File: config.mk
export PLATFORM = ihp-sg13g2
export DESIGN_NAME = mem_rw_arbiter
export DESIGN_NICKNAME = d
export VERILOG_FILES = /design/src/rtl/mem_arb_pkg.sv /design/src/rtl/mem_rw_arbiter_rr_pick.sv /design/src/rtl/mem_rw_arbiter.sv
export SDC_FILE = /design/constraint.sdc
export NUM_CORES = 1
export LEC_CHECK = 0
export BUFFER_PORTS_ARGS = -buffer_cell sg13g2_buf_2
export CAP_MARGIN = 20
export CORE_ASPECT_RATIO = 0.9
export CORE_MARGIN = 24
export CORE_UTILIZATION = 49
export CTS_CLUSTER_DIAMETER = 120
export CTS_CLUSTER_SIZE = 6
export DETAILED_ROUTE_END_ITERATION = 8
export MAX_ROUTING_LAYER = Metal4
export PLACE_DENSITY = 0.84
export SYNTH_ARGS = -nofsm -noshare
export SYNTH_HDL_FRONTEND = slang
export SYNTH_HIERARCHICAL = 1
export SYNTH_SLANG_ARGS = --single-unit
File: constraint.sdc
create_clock -name clk_i -period 2.3 [get_ports clk_i]
set_input_delay 0.345 -clock clk_i [delete_from_list [all_inputs] [get_ports clk_i]]
set_output_delay 0.345 -clock clk_i [all_outputs]
set_load 0.01 [all_outputs]
File: src/rtl/mem_arb_pkg.sv
// Shared types and defaults for the memory read/write port arbiter.
package mem_arb_pkg;

  typedef enum logic {ST_INIT, ST_RUN} arb_state_t;

  localparam int unsigned DEF_AW = 8;
  localparam int unsigned DEF_DW = 16;
  localparam int unsigned ID_W   = 3;

  // One response pipe slot; vld marks a real accept in this stage.
  typedef struct packed {
    logic            vld;
    logic [ID_W-1:0] id;
    logic            wen;
  } rsp_tag_t;

endpackage

File: src/rtl/mem_rw_arbiter_rr_pick.sv
// Round-robin picker: first set request scanning ptr+1, ptr+2, ... modulo NREQ.
module rr_pick #(
  parameter int unsigned NREQ = 3,
  parameter int unsigned IW   = 2
) (
  input  logic [NREQ-1:0] req_i,
  input  logic [IW-1:0]   ptr_i,
  output logic [NREQ-1:0] gnt_o,
  output logic [IW-1:0]   idx_o,
  output logic            vld_o
);

  logic [IW-1:0] cand;

  always_comb begin
    gnt_o = '0;
    idx_o = '0;
    vld_o = 1'b0;
    cand  = '0;
    for (int unsigned i = 1; i <= NREQ; i++) begin
      cand = IW'((32'(ptr_i) + i) % NREQ);
      if (!vld_o && req_i[cand]) begin
        gnt_o[cand] = 1'b1;
        idx_o       = cand;
        vld_o       = 1'b1;
      end
    end
  end

endmodule

File: src/rtl/mem_rw_arbiter.sv
// Shares one memory port among NREQ requesters: post-reset wipe hold-off,
// round-robin grant with optional lock, and in-order response routing.
module mem_rw_arbiter
  import mem_arb_pkg::*;
#(
  parameter int unsigned NREQ        = 3,
  parameter int unsigned AW          = DEF_AW,
  parameter int unsigned DW          = DEF_DW,
  parameter int unsigned INIT_CYCLES = 256,
  parameter int unsigned READ_LAT    = 1
) (
  input  logic               clk_i,
  input  logic               rst_ni,
  input  logic [NREQ-1:0]    req_val_i,
  input  logic [NREQ-1:0]    req_wen_i,
  input  logic [NREQ-1:0]    req_lock_i,
  input  logic [NREQ*AW-1:0] req_addr_i,
  input  logic [NREQ*DW-1:0] req_wdata_i,
  output logic [NREQ-1:0]    req_rdy_o,
  output logic [NREQ-1:0]    rsp_val_o,
  output logic [DW-1:0]      rsp_rdata_o,
  output logic               mem_val_o,
  output logic               mem_wen_o,
  output logic [AW-1:0]      mem_addr_o,
  output logic [DW-1:0]      mem_wdata_o,
  input  logic [DW-1:0]      mem_rdata_i,
  output logic               busy_o
);

  localparam int unsigned IW = (NREQ > 1) ? $clog2(NREQ) : 1;
  localparam int unsigned CW = (INIT_CYCLES > 1) ? $clog2(INIT_CYCLES) : 1;

  arb_state_t     state_q;
  logic [CW-1:0]  init_cnt_q;
  logic [IW-1:0]  ptr_q;
  logic           lock_vld_q;
  logic [IW-1:0]  lock_own_q;
  logic           busy_q;
  rsp_tag_t       pipe_q [READ_LAT];

  logic [NREQ-1:0] rr_gnt;
  logic [IW-1:0]   rr_idx;
  logic            rr_vld;
  logic [NREQ-1:0] gnt;
  logic [IW-1:0]   win;
  logic            accept;
  logic            lock_hit;
  rsp_tag_t        tag_out;

  rr_pick #(
    .NREQ (NREQ),
    .IW   (IW)
  ) u_rr_pick (
    .req_i (req_val_i),
    .ptr_i (ptr_q),
    .gnt_o (rr_gnt),
    .idx_o (rr_idx),
    .vld_o (rr_vld)
  );

  assign lock_hit = lock_vld_q && req_val_i[lock_own_q];

  always_comb begin
    gnt = '0;
    win = '0;
    if (state_q == ST_RUN) begin
      if (lock_hit) begin
        gnt[lock_own_q] = 1'b1;
        win             = lock_own_q;
      end else if (rr_vld) begin
        gnt = rr_gnt;
        win = rr_idx;
      end
    end
  end

  assign accept      = |gnt;
  assign req_rdy_o   = gnt;
  assign mem_val_o   = accept;
  assign mem_wen_o   = accept && req_wen_i[win];
  assign mem_addr_o  = accept ? req_addr_i[win*AW +: AW]  : '0;
  assign mem_wdata_o = accept ? req_wdata_i[win*DW +: DW] : '0;
  assign busy_o      = busy_q;

  always_ff @(posedge clk_i or posedge rst_ni) begin
    if (rst_ni) begin
      state_q    <= ST_INIT;
      init_cnt_q <= '0;
      ptr_q      <= IW'(NREQ - 1);
      lock_vld_q <= 1'b0;
      lock_own_q <= '0;
      busy_q     <= 1'b1;
      for (int unsigned i = 0; i < READ_LAT; i++) begin
        pipe_q[i] <= '0;
      end
    end else begin
      case (state_q)
        ST_INIT: begin
          init_cnt_q <= init_cnt_q + 1'b1;
          if (init_cnt_q == CW'(INIT_CYCLES - 1)) begin
            state_q <= ST_RUN;
            busy_q  <= 1'b0;
          end
        end
        ST_RUN: begin
          // Lock is re-decided at every accept; an idle owner loses it.
          if (accept) begin
            ptr_q      <= win;
            lock_vld_q <= req_lock_i[win];
            lock_own_q <= win;
          end else if (lock_vld_q && !req_val_i[lock_own_q]) begin
            lock_vld_q <= 1'b0;
          end
        end
      endcase

      pipe_q[0] <= '{vld: accept, id: ID_W'(win), wen: req_wen_i[win]};
      for (int unsigned i = 1; i < READ_LAT; i++) begin
        pipe_q[i] <= pipe_q[i-1];
      end
    end
  end

  assign tag_out = pipe_q[READ_LAT-1];

  always_comb begin
    rsp_val_o = '0;
    for (int unsigned i = 0; i < NREQ; i++) begin
      rsp_val_o[i] = tag_out.vld && (tag_out.id == ID_W'(i));
    end
  end

  assign rsp_rdata_o = (tag_out.vld && !tag_out.wen) ? mem_rdata_i : '0;

endmodule
# [Word level (Yosys, flattened, before mapping)]
# Index checks and enable logic that the tools add are counted.
[op_classes] n_lt_le_gt_ge=9 bitwise=3 div_mod_pow=3 n_eq_ne=3 n_reduce_logical=23 addsub=4 mux=42 shifts=2
[ops] operator="32-bit by 2-bit remainder unit with 32-bit output, second input constant" count=3
[ops] operator="48-bit by 7-bit indexed part select with 16-bit output" count=1
[ops] operator="16-bit two-way mux" count=2
[ops] operator="24-bit by 6-bit indexed part select with 8-bit output" count=1
[ops] operator="3-bit two-way mux" count=6
[ops] operator="1-bit two-way mux" count=17
[ops] operator="2-bit by 3-bit less-than comparator with 1-bit output, second input constant" count=5
[ops] operator="1-bit logical AND" count=13
[ops] operator="1-bit binary-select mux with 2-bit select" count=6
[ops] operator="2-bit two-way mux" count=6
[ops] operator="8-bit by 1-bit adder with 8-bit output, second input constant" count=1
[ops] operator="1-bit demux with 2-bit select" count=4
[ops] operator="8-bit equality test, second input constant" count=1
[ops] operator="2-bit by 1-bit greater-or-equal comparator with 1-bit output, second input constant" count=4
[ops] operator="8-bit two-way mux" count=1
[ops] operator="2-bit by 2-bit adder with 3-bit output, second input constant" count=2
[ops] operator="3-bit OR" count=2
[ops] operator="2-bit AND reduction" count=3
[ops] operator="1-bit zero test" count=4
[ops] operator="2-bit by 1-bit adder with 3-bit output, second input constant" count=1
[ops] operator="3-bit zero test" count=1
[ops] operator="3-bit OR reduction" count=1
[ops] operator="2-bit by 1-bit equality test with 1-bit output, second input constant" count=1
[ops] operator="2-bit equality test, second input constant" count=1
[ops] operator="2 further kinds" count=2
[totals] output_inout_bits=49 wordCells=98 inputBits=99 regBits=19

# [Longest topological paths before layout]
# Gate-level depths: netlist of the first run.
[depth] ltp_word=17 mapped_depth=12 depth_no_buf=9

# [Cells and area by module]
# The synthesis of the first run kept the hierarchy.
[by_module_without_submodules] module="mem_rw_arbiter" cells_per_inst=383 seq_area_each_um2=881.8 area_per_inst_um2=4309.0 instances=1
[by_module_without_submodules] module="rr_pick" cells_per_inst=16 seq_area_each_um2=0.0 area_per_inst_um2=134.3 instances=1

# [Worst setup path before layout of the first run]
# No wires, ideal clock.
[synth_path] kind="in2out" startpoint="input req_val_i[2]" endpoint="output mem_addr_o[2]" n_path_buf=3 arrival_ns=1.511 path_slack_ns=0.444 cell_stages=11 required_ns=1.955 path_cell_list="inv_1 nand2_1 a221oi_1 buf_1 nand2_1 buf_2 nor3_2 buf_1 nor3_1 o21ai_1 a21oi_1"
[synth_via] elab_chain_cells=14 elab_cells_between_ends=33 classes_between="shift: 1; mux: 24; bitwise: 2; reduce/logical: 6"
[synth_lines] item="from (decl)" line="mem_rw_arbiter.sv:14" source="input logic [NREQ-1:0] req_val_i,"
[synth_lines] item="1-bit binary-select mux with 2-bit select" line="mem_rw_arbiter_rr_pick.sv:22" source="if (!vld_o && req_i[cand]) begin"
[synth_lines] item="1-bit two-way mux (implied by the code)" line="mem_rw_arbiter_rr_pick.sv:22"
[synth_lines] item="1-bit two-way mux" line="mem_rw_arbiter_rr_pick.sv:22"
[synth_lines] item="1-bit zero test" line="mem_rw_arbiter_rr_pick.sv:22"
[synth_lines] item="1-bit logical AND" line="mem_rw_arbiter_rr_pick.sv:22"
[synth_lines] item="1-bit two-way mux" line="mem_rw_arbiter_rr_pick.sv:22"
[synth_lines] item="1-bit zero test" line="mem_rw_arbiter_rr_pick.sv:22"
[synth_lines] item="1-bit logical AND" line="mem_rw_arbiter_rr_pick.sv:22"
[synth_lines] item="3-bit two-way mux (*)" line="mem_rw_arbiter_rr_pick.sv:22"
[synth_lines] item="via rr_gnt[1]" line="mem_rw_arbiter.sv:41" source="logic [NREQ-1:0] rr_gnt;"
[synth_lines] item="3-bit two-way mux (*)" line="mem_rw_arbiter.sv:70" source="end else if (rr_vld) begin"
[synth_lines] item="3-bit two-way mux (*)" line="mem_rw_arbiter.sv:67" source="if (lock_hit) begin"
[synth_lines] item="3-bit two-way mux (*)" line="mem_rw_arbiter.sv:66" source="if (state_q == ST_RUN) begin"
[synth_lines] item="3-bit OR reduction (*)" line="mem_rw_arbiter.sv:77" source="assign accept = |gnt;"
[synth_lines] item="8-bit two-way mux (*)" line="mem_rw_arbiter.sv:81" source="assign mem_addr_o = accept ? req_addr_i[win*AW +: AW] : '0;"
[synth_lines] item="to (decl)" line="mem_rw_arbiter.sv:24" source="output logic [AW-1:0] mem_addr_o,"
# The timed path passes the listed nets; every way through them passes the cells marked *. The select of a mux whose other input is x is not followed.

# [Final worst setup path of the first run]
[layout_path] startpoint="register ptr_q[0]" endpoint="output mem_addr_o[5]"
[layout_via] elab_chain_cells=16 elab_cells_between_ends=51 classes_between="add/sub: 3; div: 3; order compare: 6; shift: 1; mux: 28; bitwise: 2; reduce/logical: 8"
[layout_lines] item="from (decl)" line="mem_rw_arbiter.sv:35" source="logic [IW-1:0] ptr_q;"
[layout_lines] item="from (signal assigned)" line="mem_rw_arbiter.sv:89" source="ptr_q <= IW'(NREQ - 1);"
[layout_lines] item="from (signal assigned)" line="mem_rw_arbiter.sv:108" source="ptr_q <= win;"
[layout_lines] item="2-bit by 1-bit adder with 3-bit output" line="mem_rw_arbiter_rr_pick.sv:21" source="cand = IW'((32'(ptr_i) + i) % NREQ);"
[layout_lines] item="32-bit by 2-bit remainder unit with 32-bit output" line="mem_rw_arbiter_rr_pick.sv:21"
[layout_lines] item="2-bit by 3-bit less-than comparator with 1-bit output (implied by the code) (tied with other cells)" line="mem_rw_arbiter_rr_pick.sv:23" source="gnt_o[cand] = 1'b1;"
[layout_lines] item="1-bit logical AND (implied by the code) or 1-bit two-way mux (tied branches)" line="mem_rw_arbiter_rr_pick.sv:23, mem_rw_arbiter_rr_pick.sv:22"
[layout_lines] item="1-bit two-way mux, on equally long branches" line="mem_rw_arbiter_rr_pick.sv:23, mem_rw_arbiter_rr_pick.sv:22"
[layout_lines] item="1-bit demux with 2-bit select or 1-bit zero test (tied branches)" line="mem_rw_arbiter_rr_pick.sv:23, mem_rw_arbiter_rr_pick.sv:22"
[layout_lines] item="3-bit two-way mux or 1-bit logical AND (tied branches)" line="mem_rw_arbiter_rr_pick.sv:22"
[layout_lines] item="3-bit OR (no line) or 1-bit two-way mux (tied branches)"
[layout_lines] item="3-bit two-way mux or 1-bit zero test (tied branches)" line="mem_rw_arbiter_rr_pick.sv:22"
[layout_lines] item="3-bit OR (no line) or 1-bit logical AND (tied branches)"
[layout_lines] item="3-bit two-way mux (*)" line="mem_rw_arbiter_rr_pick.sv:22"
[layout_lines] item="via rr_gnt[1]" line="mem_rw_arbiter.sv:41"
[layout_lines] item="3-bit two-way mux (*)" line="mem_rw_arbiter.sv:70"
[layout_lines] item="3-bit two-way mux (*)" line="mem_rw_arbiter.sv:67"
[layout_lines] item="3-bit two-way mux (*)" line="mem_rw_arbiter.sv:66"
[layout_lines] item="3-bit OR reduction (*)" line="mem_rw_arbiter.sv:77"
[layout_lines] item="8-bit two-way mux (*)" line="mem_rw_arbiter.sv:81"
# Marks and branches as above.

==> flow_summary.ini, run 1 <==
[global_route]
grt_pass1_wl_mm = 21.4
first_global_vias = 3247
grt_util_all_layers_pct = 12.4
busiest_layer = Metal2
grt_max_degree = 9
use_metal3_pct = 14.0
antenna_found_initial = 0
overflow = 0
grtUsagemetal4_pct = 0
use_metal2_pct = 22.9

[detailed_routing]
ant_nets = 0
wl_per_cell_microns = 25.2
routed_wirelength_mm = 14.6
routed_via_density = 5.88
dr_total_vias = 3404
drc = 0
firstDrtPassIters = 5
drt_iter0_drc = 331

[finish]
layout_common_cells = buf_2, buf_1, nor3_1
finalNetCount = 678
final_util_pct = 69.4
antenna_cells = 0
drive_gt1_share_pct = 32.3
fin_cells = 579
layout_commonest_cell = buf_2
fill_cells = 495
areaGrowthSynthToFinish_pct = 36.3

[clock_network]
cts_max_level = 2
numCtsBuffers = 5
clock_sinks = 18
cts_tree = done
cts_buffer_depth = 2
cts_root_buffer = buf_4
path_clk_slew_ns = 0.04
clock_latency_ns = 0.18

[worst_hold_path]
hold_class = flop to flop
min_from = init_cnt_q[6]

[floorplan]
dieArea_sq_um = 20500
row_count = 23
pin_count = 148
die-width_microns = 148
start_util_pct = 50.9
core-area_sq_um = 8720
taps = 0
dieHeight_microns = 138

[sta]
setup_viol = 0
hold_viol = 0
slew-limit-headroom_pct = 84.1
final_max_slew_viol_count = 0
skew_ns = 0.00328
min_period_ns = 2.20
max_freq_ghz = 0.454
fin_crit_sh_pct = 95.8
setup_tns_ns = 0
worst_pin_slew_ns = 0.399
drv_fanout = 0

[pwr]
ir_drop_uv = 9140
p_leak_nw = 196
power_density_nw_per_um2 = 113

[worst_setup_path]
critPathLaunch = ptr_q[0]
startpoint_type = flop
r2r-start = ptr_q[1]
crit_fanout = 6
crit_arrival_ns = 1.86
cp.required_ns = 1.96
path_class = flop to output port
end_kind = output port

[placed_design]
place.gp.congestion = 0.784
io_buffer_count = 147
dpl.cell_count = 563
hpwl_mm = 12.6

[run_status]
status = finished, final reports clean

[synthesis]
synth_area_leaders = dfrbpq_1, nor3_1, a221oi_1
ys_ff_latch = 18
synth_seq_area_share_pct = 19.8
synth.cell_area_sq_um = 4440
synth_nets = 498
netlist.area_leader.share_pct = 19.8
synth_warnings = 4
yosysTopAreaCell = dfrbpq_1
syn_area_per_cell_sq_um = 11.1
syn_inst = 399
synth.distinct_cells = 30

[flow_run]
maxCapViolations = 0
==> power breakdown <==
| group | internal [mW] | total [mW] | switching, mW |
|---|---|---|---|
| combinational | 0.0639 | 0.118 | 0.0540 |
| sequential | 0.416 | 0.416 | 0.000141 |
| clock | 0.0823 | 0.151 | 0.0685 |
| total | 0.562 | 0.685 | 0.123 |
==> synthesized netlist by cell type, drive strengths merged <==
library cell and count:
dfrbpq 18, a22oi 5, mux2 5, nand3b 1, nor2 7, or2 28, buf 38, nand2 64
and3 1, a221oi 29, a21oi 33, nand4 1, and2 21, nand3 6, inv 41, a21o 1
nor4 1, o21ai 30, xnor2 5, nor3 56, nor2b 5, xor2 3
==> cells by family (layout without fill, tap and decap cells) <==
kind of cell    Yosys count  in the layout  share of synthesized area, %
simple gates            191            191                          38.5
compound gates           98             98                          24.0
flops                    18             18                          19.8
buf+inv                  79            259                          12.9
xor+xnor                  8              8                          2.61
mux                       5              5                          2.08
==> routing by layer <==
| layer | wire length (microns) | up-vias |
|---|---|---|
| Metal3 | 6530 | 148 |
| Metal4 | 535 | 0 |
| Metal5 | 0 | - |
| Metal1 | - | 1735 |
| Metal2 | 7530 | 1521 |
==> repair_timing <==
item,4_1_cts,5_1_grt
hold buffers,0,0
gates resized for setup,1,1
setup buffers,0,9
setup endpoints to repair,1,21
endpoints found under the hold margin,0,0
pin swaps,0,4
==> area by class of cell <==
type	count	area [sq um]	share of cell area, %
Multi-Input combinational cell	302	2990	49.4
Inverter	41	223	3.69
Clock inverter	2	10.9	0.180
Clock buffer	5	72.6	1.20
Sequential cell	18	882	14.6
Timing Repair Buffer	211	1880	31.0
==> critical path, stage by stage, from the launching register on <==
cell and delay, ns:
dfrbpq_1 0.25, nor2b_1 0.16, a221oi_1 0.14, nand2_2 0.08, buf_1 0.12, a21oi_2 0.08, nor4_2 0.25, buf_2 0.20
buf_4 0.14, nand2_2 0.06, a21oi_1 0.09, buf_2 0.11
==> final timing paths <==
kind / to / slack [ns] / cells past startpoint
max in group asynchronous: init_cnt_q[0] / 1.34 / 4
hold reg to reg: init_cnt_q[6] / 0.28 / 1
min in group asynchronous: init_cnt_q[1] / 0.50 / 2
hold / removal: init_cnt_q[6] / 0.28 / 1
setup / recovery: mem_addr_o[5] / 0.1 / 11
setup reg to reg: lock_own_q[1] / 0.66 / 11
==> sequential cells by signal (all words and copies together), names as in the netlist <==
signal	cells
busy_o	1
init_cnt_q	8
lock_own_q	1
lock_vld_q	1
pipe_q	4
ptr_q	2
state_q	1
==> metrics by stage <==
step	setup slack (ns)	total power, mW	cell area [sq um]	hold WS [ns]
CTS	0.0354	0.684	5990	0.284
global route	-0.0145	0.711	6050	0.301
floorplan	0.444	0.467	4440	0.256
global placement	0.145	0.529	5890	0.269
detailed placement	-0.0227	0.534	5900	0.273
finish	0.0974	0.685	6050	0.283
No activity file was read; power rests on OpenSTA's default activity.
==> inputs of run 2 (changes only) <==
--- a/config.mk
+++ b/config.mk
@@ -11,3 +11,3 @@
 export CORE_MARGIN = 24
-export CORE_UTILIZATION = 49
+export CORE_UTILIZATION = 45
 export CTS_CLUSTER_DIAMETER = 120
@@ -16,3 +16,3 @@
 export MAX_ROUTING_LAYER = Metal4
-export PLACE_DENSITY = 0.84
+export PLACE_DENSITY = 0.78
 export SYNTH_ARGS = -nofsm -noshare
==> constraint.sdc (replaced) <==
create_clock -name clk_i -period 2.3 [get_ports clk_i]
set_input_delay 0.69 -clock clk_i [delete_from_list [all_inputs] [get_ports clk_i]]
set_output_delay 0.69 -clock clk_i [all_outputs]
set_load 0.01 [all_outputs]
==> run 2 against run 1 <==
  * The run now ends with setup timing unresolved
  * Worst hold slack better by 0.0017 ns
  * Register-to-register slack worse by 0.04 ns
  * Global-route usage is 0.26 points higher
  * Clock power hardly changed
  * Non-clock buffer count is 44 higher
  * Sequential share of layout area is 2.6 points lower
  * First-iteration DRC count is 25% lower
  * Die area is 5.9% higher
  * Critical path depth is 2 higher
  * Cell area is 22% higher
  * Largest power group unchanged
==> flow_summary.ini, run 2 (synthesis gave the netlist of run 1 again) <==
[worst_hold_path]
hold_depth = 1
min_from = init_cnt_q[7]
min_to = init_cnt_q[7]
hold_class = flop to flop

[sta]
holdWs_ns = 0.284
setup_slack_ns = -0.412
drv_fanout = 0
rsz0062_at_grt = yes
max_freq_ghz = 0.369
setup_viol = 27
min_period_ns = 2.71
setup_tns_ns = -10.09
slew-limit-headroom_pct = 90.9
hold_viol = 0
skew_ns = 0.00353
final_max_slew_viol_count = 0
fin_crit_sh_pct = 118
worst_pin_slew_ns = 0.229

[placed_design]
hpwl_mm = 12.7
place_ws_ns = -0.389
io_buffer_count = 147
postPlaceCellArea_sq_um = 6630
place.gp.congestion = 0.793
dpl.cell_count = 601

[finish]
final_util_pct = 77.7
layout_commonest_cell = buf_2
fin_cells = 623
antenna_cells = 0
largest_register = init_cnt_q
largest_reg_flops = 8
largestRegisters = init_cnt_q x8, pipe_q x4, ptr_q x2
drive_gt1_share_pct = 44.0
finalNetCount = 722
layout_common_cells = buf_2, buf_1, nand2_1
stdcell_area_sq_um = 7370
areaGrowthSynthToFinish_pct = 65.9

[detailed_routing]
wl_metal2_mm = 7.99
drc = 0
drt_iter0_drc = 249
ant_nets = 0
route.metal3.wl_mm = 6.95
routed_via_density = 5.73
routed_wirelength_mm = 15.5
metal4_wirelength_microns = 579
dr_total_vias = 3568
wl_per_cell_microns = 24.9
firstDrtPassIters = 4

[global_route]
grt_util_all_layers_pct = 12.7
antenna_found_initial = 0
grt_pass1_wl_mm = 22.9
first_global_vias = 3513
overflow = 0
grt_max_degree = 9

[clock_network]
cts_tree = done
cts_max_level = 2
numCtsBuffers = 5
path_clk_slew_ns = 0.04
cts_buffer_depth = 2
hold_buffers = 0
cts_root_buffer = buf_4
clock_sinks = 18
clock_latency_ns = 0.18

[floorplan]
row_count = 24
start_util_pct = 46.8
core-area_sq_um = 9490
dieArea_sq_um = 21700
die-width_microns = 153
pin_count = 148
taps = 0
dieHeight_microns = 142

[pwr]
swShare_pct = 18.3
power_density_nw_per_um2 = 99.6
p_total_mw = 0.734
p_sw_mw = 0.135
p_leak_nw = 194
p_clk_share_pct = 20.5
pwr-share-seq_pct = 56.7
cell_internal_pwr_mw = 0.599
ir_drop_uv = 1750
p_comb_share_pct = 22.8

[worst_setup_path]
crit_fanout = 8
path_class = input port to output port
r2r_slack_ns = 0.62
crit_chain = buf_16 -> and2_2 -> buf_1 -> or2_1 -> a221oi_1 -> buf_2 -> a22oi_1 -> nor4_2 -> buf_8 -> buf_16 -> nand2_2 -> a21oi_2 -> buf_2
startpoint_type = input port
end_kind = output port
reg2reg_depth = 10
critical_path.top_delay_family = buffers and inverters
crit_arrival_ns = 2.02
cp.required_ns = 1.61
critPathMaxStageDelay_ns = 0.20
cp_num_buf_inv = 6
r2r-start = ptr_q[0]
cp_slowest_cell = nor4_2
r2r-end = ptr_q[1]

[run_status]
status = finished, violations left
violations = setup timing

[flow_run]
maxCapViolations = 0
## run 2: routing by layer
metal / vias up / global-route usage (%) / share of wire [%]
Metal1: 1838 / - / -
Metal2: 1614 / 22.7 / 51
Metal3: 116 / 14.7 / 45
Metal4: 0 / 0 / 3.7
Metal5: - / - / 0
## run 2: how the worst max path moves through the flow
stage,startpoint,end,slack [ns],cells past startpoint
global placement,req_val_i[0],mem_addr_o[5],-0.29,12
global route,req_val_i[0],mem_wdata_o[0],-0.53,13
CTS,req_val_i[0],mem_wdata_o[11],-0.34,11
detailed placement,req_val_i[0],mem_addr_o[6],-0.39,12
finish,req_val_i[0],mem_wdata_o[0],-0.41,13
floorplan,req_val_i[0],mem_addr_o[2],-0.19,9
## run 2: layout make-up
| type | count | area, sq um |
|---|---|---|
| flip-flops and latches | 18 | 882 |
| inverters | 41 | 247 |
| fillers | 449 | 2120 |
| multi-input cells | 302 | 3240 |
| repair buffers | 255 | 2920 |
| clock buffers | 5 | 72.6 |
| clock inverters | 2 | 10.9 |
## run 2: worst reg2reg max path: cells and delay by family, from the launching register on
kind | cells | stage delay (ns)
AO/OA/AOI/OAI | 2 | 0.28
buffers and inverters | 4 | 0.39
multiplexers | 1 | 0.19
AND/OR/NAND/NOR | 3 | 0.46
flip-flops | 1 | 0.25
## run 2: what timing repair did
item	4_1_cts	5_1_grt
gates resized for setup	27	30
setup buffers	5	10
pin swaps	32	45
endpoints found under the setup margin	26	27
cloned	0	0
## run 2: power by group through the flow
stage / registers, mW / clock network, mW / logic [mW]
after CTS: 0.416 / 0.151 / 0.159
final: 0.416 / 0.150 / 0.168
after floorplan: 0.421 / 0 / 0.0518
after global routing: 0.416 / 0.169 / 0.181
after global placement: 0.421 / 0 / 0.132
after detailed placement: 0.421 / 0 / 0.136
==> inputs of run 3 (changes only) <==
PLACE_DENSITY = 0.87   (was 0.78)
==> run 3 against run 2 <==
  * The flow still finishes with violations (setup timing)
  * Die area is the same
  * Clock-buffer cell count unchanged
  * Non-clock buffer count grew 9
  * Sequential cell count did not move
  * Total power is 0.60% lower
  * Cell area is 1.7% lower
  * Largest cell class unchanged
  * Largest power group unchanged
==> flow_summary.ini, run 3 (synthesis gave the netlist of run 1 again) <==
[run_status]
status = finished, violations left
violations = setup timing

[sta]
holdWs_ns = 0.282
fin_crit_sh_pct = 119
setup_slack_ns = -0.445
final_max_slew_viol_count = 0
drv_fanout = 0
rsz0062_at_grt = yes
max_freq_ghz = 0.364
setup_viol = 27
min_period_ns = 2.74
skew_ns = 0.00924
worst_pin_slew_ns = 0.225
slew-limit-headroom_pct = 91.0
hold_viol = 0

[pwr]
pwr-share-seq_pct = 57.0
p_clk_share_pct = 21.3
ir_drop_uv = 2240
p_sw_mw = 0.143
cell_internal_pwr_mw = 0.587
swShare_pct = 19.6
p_comb_share_pct = 21.7
power_density_nw_per_um2 = 101
p_leak_nw = 206

[finish]
layout_common_cells = buf_2, buf_1, nor3_1
largestRegisters = init_cnt_q x8, pipe_q x4, ptr_q x2
largest_register = init_cnt_q
drive_gt1_share_pct = 42.1
antenna_cells = 0
largest_reg_flops = 8
areaGrowthSynthToFinish_pct = 63.0
finalNetCount = 731
layout_commonest_cell = buf_2
final_util_pct = 76.3

[clock_network]
cts_max_level = 2
cts_root_buffer = buf_4
clock_sinks = 18
clock_latency_ns = 0.19
path_clk_slew_ns = 0.04
cts_buffer_depth = 2
numCtsBuffers = 5
cts_tree = done

[global_route]
grt_pass1_wl_mm = 24.8
overflow = 0
first_global_vias = 3579
grt_util_all_layers_pct = 13.8
grt_max_degree = 9
antenna_found_initial = 0

[worst_setup_path]
crit_chain = buf_16 -> inv_4 -> nand2_2 -> a221oi_1 -> nand2_2 -> a221oi_1 -> buf_4 -> buf_16 -> buf_16 -> nor3_1 -> o21ai_1 -> a21oi_2 -> buf_2
critPathMaxStageDelay_ns = 0.22
cp.required_ns = 1.61
crit_arrival_ns = 2.05
end_kind = output port
cp_slowest_cell = a221oi_1
crit_fanout = 8
cp_num_buf_inv = 6
startpoint_type = input port
path_common_cell = buf_16
path_class = input port to output port
critical_path.top_delay_family = compound AO/OA/AOI/OAI gates

[floorplan]
core-area_sq_um = 9490
dieHeight_microns = 142
die-width_microns = 153
pin_count = 148
start_util_pct = 46.8
row_count = 24
taps = 0
dieArea_sq_um = 21700

[detailed_routing]
wl_metal2_mm = 8.40
route.metal3.wl_mm = 7.40
maxUsedRoutingLayer = Metal4
metal4_wirelength_mm = 1.74
firstDrtPassIters = 5
drc = 0
dr_total_vias = 3989
drt_iter0_drc = 528
ant_nets = 0
routed_wirelength_mm = 17.5
routed_via_density = 6.31
wl_per_cell_microns = 27.8

[flow_run]
maxCapViolations = 0

[placed_design]
place.gp.congestion = 0.807
place_ws_ns = -0.372
hpwl_mm = 13.3
io_buffer_count = 147

[worst_hold_path]
hold_class = flop to flop
==> run 3: cell types whose count changed in the layout (fill, tap and decap cells not counted), sizes merged <==
| cell | delta |
|---|---|
| buf | +9 |
==> run 3: final cells by class <==
cell class / instances / area, sq um
multi-input cells: 302 / 3190
repair buffers: 264 / 2830
fillers: 438 / 2250
flip-flops and latches: 18 / 882
inverters: 41 / 254
clock buffers: 5 / 72.6
clock inverters: 2 / 10.9
==> run 3: layer usage <==
metal	up-vias	global-route usage (%)
Metal1	1845	-
Metal2	1837	26.3
Metal3	307	14.6
Metal4	0	0.364
Metal5	-	-
==> run 3: worst register-to-register path, stage delays in order (launching register included) <==
cell      delay [ns]
dfrbpq_1        0.21
inv_1           0.09
and2_1          0.10
a221oi_1        0.21
nand2_2         0.15
a221oi_1        0.19
buf_4           0.16
nor3_1          0.05
o21ai_1         0.12
buf_1           0.12
buf_1           0.08
buf_1           0.07
buf_1           0.06
buf_1           0.06
buf_2           0.09
buf_8           0.07
buf_1           0.06
buf_1           0.06
buf_1           0.08
buf_1           0.07
buf_1           0.07
buf_1           0.06
nand2_1         0.04
==> run 3: power groups by stage <==
| stage | combinational, mW | sequential [mW] | clock (mW) |
|---|---|---|---|
| after floorplan | 0.0518 | 0.421 | 0 |
| after global placement | 0.123 | 0.421 | 0 |
| after detailed placement | 0.128 | 0.421 | 0 |
| after CTS | 0.144 | 0.416 | 0.156 |
| after global routing | 0.170 | 0.416 | 0.171 |
| final | 0.158 | 0.416 | 0.156 |
==> run 3: final timing paths <==
kind	start	to	slack, ns	cells past startpoint
setup / recovery	req_val_i[0]	mem_wdata_o[2]	-0.44	13
hold / removal	init_cnt_q[3]	init_cnt_q[3]	0.28	1
setup reg to reg	ptr_q[1]	pipe_q[0]	-0.11	22
hold reg to reg	init_cnt_q[3]	init_cnt_q[3]	0.28	1
max in group asynchronous	rst_ni	ptr_q[0]	1.22	3
min in group asynchronous	rst_ni	busy_o	0.78	2
==> run 3: per-stage QoR <==
| step | total power [mW] | cell area [sq um] | setup TNS [ns] | cells |
|---|---|---|---|---|
| after floorplan | 0.472 | 4610 | -4.27 | 399 |
| after global placement | 0.543 | 6580 | -7.04 | 599 |
| after detailed placement | 0.549 | 6580 | -8.95 | 599 |
| after CTS | 0.717 | 7010 | -7.59 | 629 |
| after global routing | 0.756 | 7240 | -13.01 | 632 |
| final | 0.730 | 7240 | -10.79 | 632 |
==> run 3: what timing repair did <==
item / CTS / global route
pin swaps: 33 / 22
setup endpoints to repair: 26 / 30
hold buffers: 0 / 0
setup buffers: 23 / 8
gates resized for setup: 22 / 30
